`config.mk`:
```
export PLATFORM = asap7
export DESIGN_NAME = if_fetch_unit
export DESIGN_NICKNAME = d
export VERILOG_FILES = /design/src/rtl/if_fetch_unit.sv
export SDC_FILE = /design/constraint.sdc
export NUM_CORES = 1
export LEC_CHECK = 0
export BUFFER_PORTS_ARGS = -buffer_cell BUFx2_ASAP7_75t_R
export CORE_MARGIN = 1
export CORE_UTILIZATION = 60
export CORNER = TC
export CTS_CLUSTER_SIZE = 10
export DETAILED_ROUTE_END_ITERATION = 16
export GPL_ROUTABILITY_DRIVEN = 0
export MAX_ROUTING_LAYER = M5
export PLACE_DENSITY = 0.86
export SYNTH_ARGS = -nofsm -noshare
export SYNTH_HDL_FRONTEND = slang
export SYNTH_SLANG_ARGS = --single-unit
```
`constraint.sdc`:
```
# times in ps, capacitances in fF
create_clock -name clk -period 557 [get_ports clk]
set_input_delay 111.4 -clock clk [delete_from_list [all_inputs] [get_ports clk]]
set_output_delay 111.4 -clock clk [all_outputs]
set_load 0.5 [all_outputs]
```
`src/rtl/if_fetch_unit.sv`:
```
// Instruction-fetch stage: owns the PC, drives imem_addr, and presents {pc, inst} to decode through an output slot backed by a 1-entry skid buffer.
// Optional FETCH_MISALIGN_CHK_EN: misaligned redirect targets raise a fetch exception instead of being force-aligned.
module if_fetch_unit #(
  parameter logic [31:0] RESET_PC = 32'h0000_0000,
  parameter logic [31:0] NOP_INST = 32'h0000_0013
) (
  input  logic        clk,
  input  logic        rst_n,
  output logic [31:0] imem_addr,
  input  logic [31:0] imem_inst,
  input  logic        redirect_valid,
  input  logic [31:0] redirect_pc,
  input  logic        id_ready,
  output logic        if_valid,
  output logic [31:0] if_pc,
  output logic [31:0] if_inst,
  output logic        if_misalign
);

  logic [31:0] r_pc;
  logic        r_halt;
  logic        r_resp_vld;
  logic [31:0] r_resp_pc;
  logic        r_resp_mis;
  logic        r_skid_vld;
  logic [31:0] r_skid_pc;
  logic [31:0] r_skid_inst;
  logic        r_skid_mis;

  logic [31:0] w_redir_pc;
  logic        w_mis_redir;
  logic        w_accept;
  logic        w_issue;
  logic [31:0] w_resp_inst;
  logic [31:0] w_pc_next;

`ifdef FETCH_MISALIGN_CHK_EN
  assign w_redir_pc  = redirect_pc;
  assign w_mis_redir = redirect_valid && (redirect_pc[1:0] != 2'b00);
`else
  assign w_redir_pc  = {redirect_pc[31:2], 2'b00};
  assign w_mis_redir = 1'b0;
`endif

  assign imem_addr   = redirect_valid ? w_redir_pc : r_pc;
  assign w_accept    = if_valid && id_ready;
  assign w_issue     = redirect_valid ? !w_mis_redir
                                      : (!r_halt && !r_skid_vld &&
                                         !(r_resp_vld && if_valid && !id_ready));
  // A misaligned pseudo-response carries no memory data; it presents a NOP.
  assign w_resp_inst = r_resp_mis ? NOP_INST : imem_inst;
  assign w_pc_next   = imem_addr + 32'd4;

  always_ff @(posedge clk or negedge rst_n) begin
    if (!rst_n) begin
      r_pc        <= RESET_PC;
      r_halt      <= 1'b0;
      r_resp_vld  <= 1'b0;
      r_resp_pc   <= '0;
      r_resp_mis  <= 1'b0;
      r_skid_vld  <= 1'b0;
      r_skid_pc   <= '0;
      r_skid_inst <= '0;
      r_skid_mis  <= 1'b0;
      if_valid    <= 1'b0;
      if_pc       <= '0;
      if_inst     <= NOP_INST;
      if_misalign <= 1'b0;
    end else if (redirect_valid) begin
      if_valid    <= 1'b0;
      if_inst     <= NOP_INST;
      if_misalign <= 1'b0;
      r_skid_vld  <= 1'b0;
      r_resp_vld  <= 1'b1;
      r_resp_pc   <= w_redir_pc;
      r_resp_mis  <= w_mis_redir;
      r_halt      <= w_mis_redir;
      r_pc        <= w_issue ? w_pc_next : w_redir_pc;
    end else begin
      if (w_issue) begin
        r_pc <= w_pc_next;
      end
      r_resp_vld <= w_issue;
      r_resp_pc  <= imem_addr;
      r_resp_mis <= 1'b0;

      // Skid always drains ahead of a newer response to keep program order.
      if (w_accept && r_skid_vld) begin
        if_valid    <= 1'b1;
        if_pc       <= r_skid_pc;
        if_inst     <= r_skid_inst;
        if_misalign <= r_skid_mis;
        r_skid_vld  <= r_resp_vld;
        if (r_resp_vld) begin
          r_skid_pc   <= r_resp_pc;
          r_skid_inst <= w_resp_inst;
          r_skid_mis  <= r_resp_mis;
        end
      end else if (!if_valid || w_accept) begin
        if (r_resp_vld) begin
          if_valid    <= 1'b1;
          if_pc       <= r_resp_pc;
          if_inst     <= w_resp_inst;
          if_misalign <= r_resp_mis;
        end else begin
          if_valid    <= 1'b0;
          if_inst     <= NOP_INST;
          if_misalign <= 1'b0;
        end
      end else if (r_resp_vld) begin
        r_skid_vld  <= 1'b1;
        r_skid_pc   <= r_resp_pc;
        r_skid_inst <= w_resp_inst;
        r_skid_mis  <= r_resp_mis;
      end
    end
  end

endmodule

```
==> results.cfg, run 1 <==
[setup_path]
crit_path_max_fanout = 54
cp.arrival_ps = 323
ff2ff_path_depth = 6
cp-end-kind = output port
cp.required_ps = 446
criticalPathCategory = in2out
r2r_slack_ps = 166
start_kind = input port
r2r-start = if_valid$_DFFE_PN0P_
r2r-end = r_pc[15]$_DFFE_PN0P_

[placement]
hpwlAfterDp_um = 1960
place_area_um2 = 161
dp.cells = 1367
port_buffers = 162

[pwr]
p_leak_nw = 109
ir_drop_uv = 2860
powerDensity_nw_per_um2 = 7200

[synth]
synth_xor_area_share_pct = 1.16
synth_top_cell_by_area = DFFASRHQNx1
synthSimpleGateAreaFrac_pct = 17.8
yosysWarningCount = 1
ys_seq_area_share_pct = 51.9
synth_compound_area_share_pct = 21.3
synthAdderAreaFrac_pct = 0
syn_inst = 962
synth_most_common_cell = DFFASRHQNx1
synth_comb_area_leader = compound AO/OA/AOI/OAI gates
ys.flop_type = DFFASRHQNx1
syn_avg_cell_area_um2 = 0.148
ys_types = 40
yosysTopAreaCellShare_pct = 51.9
synthTopCellsByCount = DFFASRHQNx1, AO21x1, AND2x2
ys_seq_elements = 195
ys_async_sr_fraction_pct = 100
synth_area_leaders = DFFASRHQNx1, AO21x1, AND2x2
netlist_area_um2 = 143

[global_route]
overflow = 0
grt_pass1_vias = 8887
grt_max_degree = 81
grt_pass1_wl_um = 4440
grt_usage_pct = 14.7

[cells_and_area]
drive_gt1_share_pct = 27.7
nNetsFinal = 1342
fin_area_um2 = 167
diodes = 0
finalNonFillerCells = 1399
area_growth_pct = 17.2

[floorplan]
rows = 56
dieArea_um2 = 303
fp.dieH_um = 17.4
die-width_um = 17.4
pin_count = 166
core_area_um2 = 232
start_util_pct = 61.5

[routing]
avgRoutedWirePerCell_um = 1.97
first_pass_iters = 4
antenna_left = 0
drt-initial-drc-count = 325
route.detailed.drc = 0
dr_total_vias = 9655
routed_wl_um = 2760
via_per_inst = 6.90

[timing]
finalSetupViolations = 0
fin_crit_ps = 434
setup-tns-final_ps = 0
skew_ps = 7.86
finalHoldViolations = 0
slew_viol_final = 0
max_freq_mhz = 2300
max-slew-margin-rel_pct = 33.6
rsz0062_at_grt = no
worst_slew_pin_slew_ps = 213
finalCritPeriodShare_pct = 78.0

[cts]
cts_tree = built
clk_latency_ps = 87
cts_inserted_buffers = 17
cts-hold-fix-buffers = 0
htree_levels = 4
cts_buffer_depth = 2
postCtsSetupBuffers = 0
clock-sinks = 195
root_buffer = BUFx4
cts_resized = 0
clk_pin_slew_ps = 19

[outcome]
status = completed

[worst_hold_path]
hold_path.class = in2async

[flow_run]
maxCapViolations = 0
-- worst max path at each step --
| stage | from | to | slack [ps] |
|---|---|---|---|
| floorplan | redirect_valid | imem_addr[21] | 178 |
| global placement | redirect_valid | r_pc[15]$_DFFE_PN0P_ | 73 |
| detailed placement | redirect_valid | r_pc[15]$_DFFE_PN0P_ | 72 |
| CTS | redirect_valid | imem_addr[19] | 125 |
| global route | redirect_valid | imem_addr[19] | 115 |
| finish | redirect_valid | imem_addr[19] | 123 |
-- cell type report --
class | instances | area (µm²)
Clock buffer | 19 | 3.75
Inverter | 109 | 4.80
Tap cell | 112 | 3.27
Clock inverter | 13 | 1.85
Timing Repair Buffer | 178 | 13.6
Multi-Input combinational cell | 577 | 57.3
Sequential cell | 195 | 73.9
Tie cell | 196 | 8.57
Fill cell | 1208 | 64.8
-- flip-flops by register name, summed over array words and instances (netlist names) --
signal / count
r_skid_vld: 1
if_valid: 1
r_resp_pc: 32
r_resp_vld: 1
if_pc: 32
if_inst: 32
r_skid_inst: 32
r_skid_pc: 32
r_pc: 32
-- cells in the final DEF, fill, tap and decap left out, types with 5 or more instances in the layout --
cell type / Yosys / final
OA211x2: 5 / 5
BUFx3: 13 / 11
NAND3x1: 7 / 7
AO21x1: 144 / 143
BUFx10: 0 / 18
AOI21x1: 76 / 76
OA21x2: 8 / 8
AOI211x1: 6 / 6
NAND2x1: 12 / 12
TIEHIx1: 1 / 195
NOR2x1: 106 / 106
AND4x1: 11 / 11
AND3x1: 12 / 12
INVx6: 0 / 5
AO32x1: 31 / 31
OR3x1: 12 / 12
OAI21x1: 5 / 5
BUFx2: 62 / 161
AND2x2: 108 / 108
DFFASRHQNx1: 195 / 195
INVx1: 107 / 107
-- per-stage QoR --
step | worst slack [ps] | hold WS (ps) | total power [mW] | utilization [%]
3_5_place_dp | 72.4 | 57.3 | 0.890 | 69.6
4_1_cts | 125 | 44.3 | 1.20 | 72.1
5_1_grt | 115 | 34.3 | 1.24 | 72.1
6_report | 123 | 38.8 | 1.20 | 72.1
3_3_place_gp | 73.1 | 56.5 | 0.883 | 69.6
2_1_floorplan | 178 | 54.7 | 0.810 | -
-- worst max-delay path: stages --
cell and delay, ps:
BUFx2 40, BUFx10 52, BUFx3 38, NOR2x1 12, AO21x1 32, BUFx2 24
-- metal layers --
layer	global-route usage, %	wire, µm	vias up
M6	-	0	0
M7	-	0	-
M5	3.40	122	0
M4	2.46	351	126
M1	-	-	3570
M3	20.7	1270	735
M2	29.3	1020	5224
-- power breakdown --
part | switching, mW | leakage (nW) | internal [mW]
Sequential | 0.0598 | 34.0 | 0.501
Combinational | 0.173 | 67.6 | 0.148
Clock | 0.167 | 7.40 | 0.154
-- logic make-up (layout without fill, tap and decap cells) --
family | Yosys count | in the layout
AOI/OAI and AO/OA | 289 | 289
xor gates and xnor gates | 10 | 10
buffers and inverters | 188 | 319
DFF | 195 | 195
other | 2 | 196
and+or+nand+nor | 278 | 278
No activity file was read; power rests on OpenSTA's default activity.
==> run 2: changes to the inputs <==
--- a/config.mk
+++ b/config.mk
@@ -7,13 +7,13 @@
 export LEC_CHECK = 0
 export BUFFER_PORTS_ARGS = -buffer_cell BUFx2_ASAP7_75t_R
 export CORE_MARGIN = 1
-export CORE_UTILIZATION = 60
+export CORE_UTILIZATION = 52
 export CORNER = TC
 export CTS_CLUSTER_SIZE = 10
 export DETAILED_ROUTE_END_ITERATION = 16
 export GPL_ROUTABILITY_DRIVEN = 0
 export MAX_ROUTING_LAYER = M5
-export PLACE_DENSITY = 0.86
+export PLACE_DENSITY = 0.79
 export SYNTH_ARGS = -nofsm -noshare
 export SYNTH_HDL_FRONTEND = slang
 export SYNTH_SLANG_ARGS = --single-unit
==> constraint.sdc (replaced) <==
# times in ps, capacitances in fF
create_clock -name clk -period 360 [get_ports clk]
set_input_delay 72 -clock clk [delete_from_list [all_inputs] [get_ports clk]]
set_output_delay 72 -clock clk [all_outputs]
set_load 0.5 [all_outputs]
==> results.cfg, run 2 (synthesis results as in run 1) <==
[worst_hold_path]
hold_end = r_skid_inst[0]$_DFFE_PN0P_
hold_path.class = in2reg
hp-start = imem_inst[0]
whs_path_depth = 2

[routing]
antenna_left = 0
routed_wl_um = 2920
drt-initial-drc-count = 228
avgRoutedWirePerCell_um = 2.02
dr_total_vias = 9925
route.detailed.drc = 0
first_pass_iters = 4
via_per_inst = 6.86

[setup_path]
cp.required_ps = 288
r2r-end = r_pc[21]$_DFFE_PN0P_
ff2ff_path_depth = 6
path_cells = NOR2x1 > AO21x1 > BUFx2
cp.arrival_ps = 251
start_kind = register
criticalPathCategory = reg2out
crit_path_max_fanout = 6
r2r-start = if_valid$_DFFE_PN0P_
slowest_stage = DFFASRHQNx1
slowest_delay_ps = 72
r2r_slack_ps = 38
cp-end-kind = output port

[pwr]
ir_drop_uv = 5370
powerDensity_nw_per_um2 = 11000
p_sw_mw = 0.635
sw_frac_of_total_pct = 33.6
p_leak_nw = 115
sequentialPowerShare_pct = 46.0
combinationalPowerShare_pct = 27.2
power.share.clock_pct = 26.7
p_int_mw = 1.25

[timing]
finalCritPeriodShare_pct = 89.8
max_freq_mhz = 3090
finalHoldViolations = 0
setup-tns-final_ps = 0
max-slew-margin-rel_pct = 39.4
worst_slew_pin_slew_ps = 194
hold_ws_ps = 5.54
setup_slack_ps = 36.5
slew_viol_final = 0
fin_crit_ps = 323
finalSetupViolations = 0
rsz0062_at_grt = no
skew_ps = 7.86

[cells_and_area]
nNetsFinal = 1380
most-common-layout-cells = DFFASRHQNx1, TIEHIx1, BUFx2
drive_gt1_share_pct = 29.7
post-route-util_pct = 63.1
diodes = 0
fill_cells = 1427
area_growth_pct = 20.5
fin_area_um2 = 172

[floorplan]
die-width_um = 18.6
start_util_pct = 52.4
core_area_um2 = 272
fp.dieH_um = 18.6
rows = 61
dieArea_um2 = 344
pin_count = 166

[global_route]
grt_max_degree = 66
grt_usage_pct = 13.6
overflow = 0
grt_pass1_wl_um = 4660
grt_pass1_vias = 9178

[placement]
hpwlAfterDp_um = 2130
port_buffers = 162
place_area_um2 = 166
post-place-ws_ps = -2.61

[outcome]
status = completed

[cts]
clk_pin_slew_ps = 21
htree_levels = 4
clk_latency_ps = 89
root_buffer = BUFx4
postCtsSetupBuffers = 0
clock-sinks = 195
cts_tree = built
cts_inserted_buffers = 17
cts_buffer_depth = 2

[flow_run]
maxCapViolations = 0
## run 2: worst max-delay path, delay by kind of cell (launching register included)
family | cells | cell delay [ps]
flops | 1 | 72
compound gates | 1 | 42
buf+inv | 1 | 30
simple gates | 1 | 18
## run 2: per-stage QoR
stage | power [mW] | cells
2_1_floorplan | 1.25 | 1156
3_3_place_gp | 1.39 | 1414
3_5_place_dp | 1.40 | 1414
4_1_cts | 1.89 | 1446
5_1_grt | 1.95 | 1447
6_report | 1.89 | 1447
## run 2: routing by layer
| metal | vias up | track usage, % | wire length (µm) |
|---|---|---|---|
| M4 | 108 | 2.25 | 298 |
| M5 | 0 | 2.60 | 99 |
| M2 | 5472 | 24.5 | 1050 |
| M1 | 3646 | - | - |
| M7 | - | - | 0 |
| M6 | 0 | - | 0 |
| M3 | 699 | 21.7 | 1470 |
## run 2: power by group through the flow
stage	clock, mW	combinational (mW)	sequential (mW)
after floorplan	0	0.383	0.870
after global placement	0	0.506	0.880
after detailed placement	0	0.513	0.884
after CTS	0.508	0.516	0.869
after global routing	0.526	0.543	0.877
final	0.505	0.514	0.868
## run 2: area by class of cell
cell class	instances	area, µm²	share of cell area (%)
clock inverter	13	2.61	1.52
tap	122	3.56	2.07
timing repair buffer	216	17.4	10.1
sequential	195	73.9	43.0
inverter	109	4.80	2.79
multi-input combinational	577	57.3	33.4
tie	196	8.57	4.99
clock buffer	19	3.62	2.10
## run 2: what timing repair did
action,4_1_cts,5_1_grt
setup endpoints to repair,0,0
hold buffers,0,1
resized for setup,0,0
hold endpoints to repair,0,8
## run 2: worst max path at each step
stage | slack [ps] | start | cells after the start | end
5_1_grt | 24 | r_pc[23]$_DFFE_PN0P_ | 4 | imem_addr[23]
4_1_cts | 37 | r_pc[24]$_DFFE_PN0P_ | 3 | imem_addr[24]
3_3_place_gp | -0.8 | redirect_valid | 9 | r_pc[21]$_DFFE_PN0P_
6_report | 37 | r_pc[24]$_DFFE_PN0P_ | 3 | imem_addr[24]
3_5_place_dp | -3 | redirect_valid | 9 | r_pc[21]$_DFFE_PN0P_
2_1_floorplan | 48 | redirect_valid | 7 | r_pc[21]$_DFFE_PN0P_
==> run 3: changes to the inputs <==
--- a/config.mk
+++ b/config.mk
@@ -6,14 +6,17 @@
 export NUM_CORES = 1
 export LEC_CHECK = 0
 export BUFFER_PORTS_ARGS = -buffer_cell BUFx2_ASAP7_75t_R
+export CELL_PAD_IN_SITES_DETAIL_PLACEMENT = 1
+export CELL_PAD_IN_SITES_GLOBAL_PLACEMENT = 1
 export CORE_MARGIN = 1
-export CORE_UTILIZATION = 52
+export CORE_UTILIZATION = 42
 export CORNER = TC
 export CTS_CLUSTER_SIZE = 10
 export DETAILED_ROUTE_END_ITERATION = 16
 export GPL_ROUTABILITY_DRIVEN = 0
 export MAX_ROUTING_LAYER = M5
 export PLACE_DENSITY = 0.79
+export RECOVER_POWER = 25
 export SYNTH_ARGS = -nofsm -noshare
 export SYNTH_HDL_FRONTEND = slang
 export SYNTH_SLANG_ARGS = --single-unit
==> results.cfg, run 3 (synthesis results as in run 1) <==
[pwr]
p_leak_nw = 115
powerDensity_nw_per_um2 = 11000
ir_drop_uv = 3530

[timing]
skew_ps = 7.11
finalSetupViolations = 0
worst_slew_pin_slew_ps = 307
fin_crit_ps = 336
setup-tns-final_ps = 0
slew_viol_final = 0
max-slew-margin-rel_pct = 4.11
finalCritPeriodShare_pct = 93.3
max_freq_mhz = 2980
rsz0062_at_grt = no
finalHoldViolations = 0

[cts]
cts_buffer_depth = 2
htree_levels = 4
cts_inserted_buffers = 17
postCtsSetupBuffers = 0
clk_latency_ps = 89
root_buffer = BUFx4
clk_pin_slew_ps = 19
cts_tree = built
clock-sinks = 195

[setup_path]
cp.required_ps = 288
slowest_stage = BUFx2
crit_family = buffers and inverters
crit_path_max_fanout = 10
cpMostUsedCell = BUFx2
cp.buffers_inverters = 4
cp-end-kind = output port
slowest_delay_ps = 44
cp.arrival_ps = 264
criticalPathCategory = in2out
path_cells = BUFx2 > BUFx2 > BUFx2 > NOR2x1 > AO21x1 > BUFx2
start_kind = input port

[routing]
drt-initial-drc-count = 278
via_per_inst = 6.89
antenna_left = 0
route.detailed.drc = 0
dr_wl_m3_um = 1610
m4_length_um = 226
routed_wl_um = 3220
avgRoutedWirePerCell_um = 2.21
wirelength_m2_um = 1260
dr_total_vias = 10072
first_pass_iters = 4

[cells_and_area]
area_growth_pct = 20.5
diodes = 0
multi_input_area_um2 = 57.3
most-common-layout-cells = DFFASRHQNx1, TIEHIx1, BUFx2
fin_area_um2 = 172
drive_gt1_share_pct = 29.8
area.sequential_um2 = 73.9
nNetsFinal = 1382
fill_cells = 2250

[floorplan]
dieArea_um2 = 417
rows = 67
fp.dieH_um = 20.4
die-width_um = 20.4
start_util_pct = 42.9
pin_count = 166
core_area_um2 = 332

[global_route]
grt_usage_pct = 12.4
overflow = 0
grt_pass1_vias = 9684
grt_pass1_wl_um = 5040
grt_max_degree = 53

[worst_hold_path]
hold_path.class = in2reg

[placement]
port_buffers = 162
place_area_um2 = 166
hpwlAfterDp_um = 2330

[outcome]
status = completed

[flow_run]
maxCapViolations = 0
-- run 3: changes by cell type in the layout (fill, tap and decap cells not counted), sizes merged --
cell	before	now
CKINVDC	5	3
INV	117	118
BUF	235	238
-- run 3: metrics by stage --
step	setup WS, ps	power, mW	cells	hold WS, ps	util, %
finish	24.1	1.90	1461	7.60	51.7
CTS	27.9	1.91	1461	3.68	51.8
floorplan	48.3	1.25	1156	45.3	-
detailed placement	0.740	1.40	1428	57.3	50.0
global placement	5.03	1.39	1428	56.4	50.0
global route	20.5	1.96	1461	2.18	51.7
-- run 3: power breakdown --
group	leakage [nW]	switching, mW	internal [mW]	total, mW
clock network	7.62	0.262	0.250	0.511
logic	73.5	0.275	0.242	0.518
registers	34.0	0.0933	0.776	0.869
total	115	0.630	1.27	1.90
-- run 3: cell type report --
| cell class | instances | share of cell area, % |
|---|---|---|
| clock inverters | 12 | 1.15 |
| repair buffers | 218 | 10.1 |
| tie cells | 196 | 4.99 |
| inverters | 109 | 2.79 |
| clock buffers | 20 | 2.30 |
| well taps | 134 | 2.27 |
| flip-flops and latches | 195 | 43.0 |
| multi-input cells | 577 | 33.4 |
-- run 3: metal layers --
metal | GRT usage (%) | vias up | part of all wire [%]
M6 | - | 0 | 0
M7 | - | - | 0
M1 | - | 3650 | -
M4 | 1.89 | 109 | 7.0
M2 | 22.1 | 5789 | 39
M3 | 19.7 | 524 | 50
M5 | 2.74 | 0 | 4.1
-- run 3: path summary, 6_finish.rpt --
kind / start / endpoint / slack [ps] / cells after the start
worst max-delay path: redirect_valid / imem_addr[2] / 24 / 6
worst min-delay path: imem_inst[4] / r_skid_inst[4]$_DFFE_PN0P_ / 8 / 2
worst max register to register: if_valid$_DFFE_PN0P_ / if_pc[23]$_DFFE_PN0P_ / 46 / 6
worst min register to register: r_pc[0]$_DFFE_PN0P_ / r_resp_pc[0]$_DFF_PN0_ / 56 / 1
max in group asynchronous: rst_n / if_pc[31]$_DFFE_PN0P_ / 141 / 3
min in group asynchronous: rst_n / r_pc[24]$_DFFE_PN0P_ / 38 / 2
-- run 3: repair_timing --
item,CTS,global route
hold buffers,1,0
gates resized for setup,0,0
hold endpoints to repair,5,0
-- run 3: worst register-to-register path, delay by kind of cell (launching register included) --
family | cells | stage delay (ps)
AO/OA/AOI/OAI | 3 | 80
buffers and inverters | 2 | 68
flip-flops | 1 | 78
AND/OR/NAND/NOR | 1 | 66
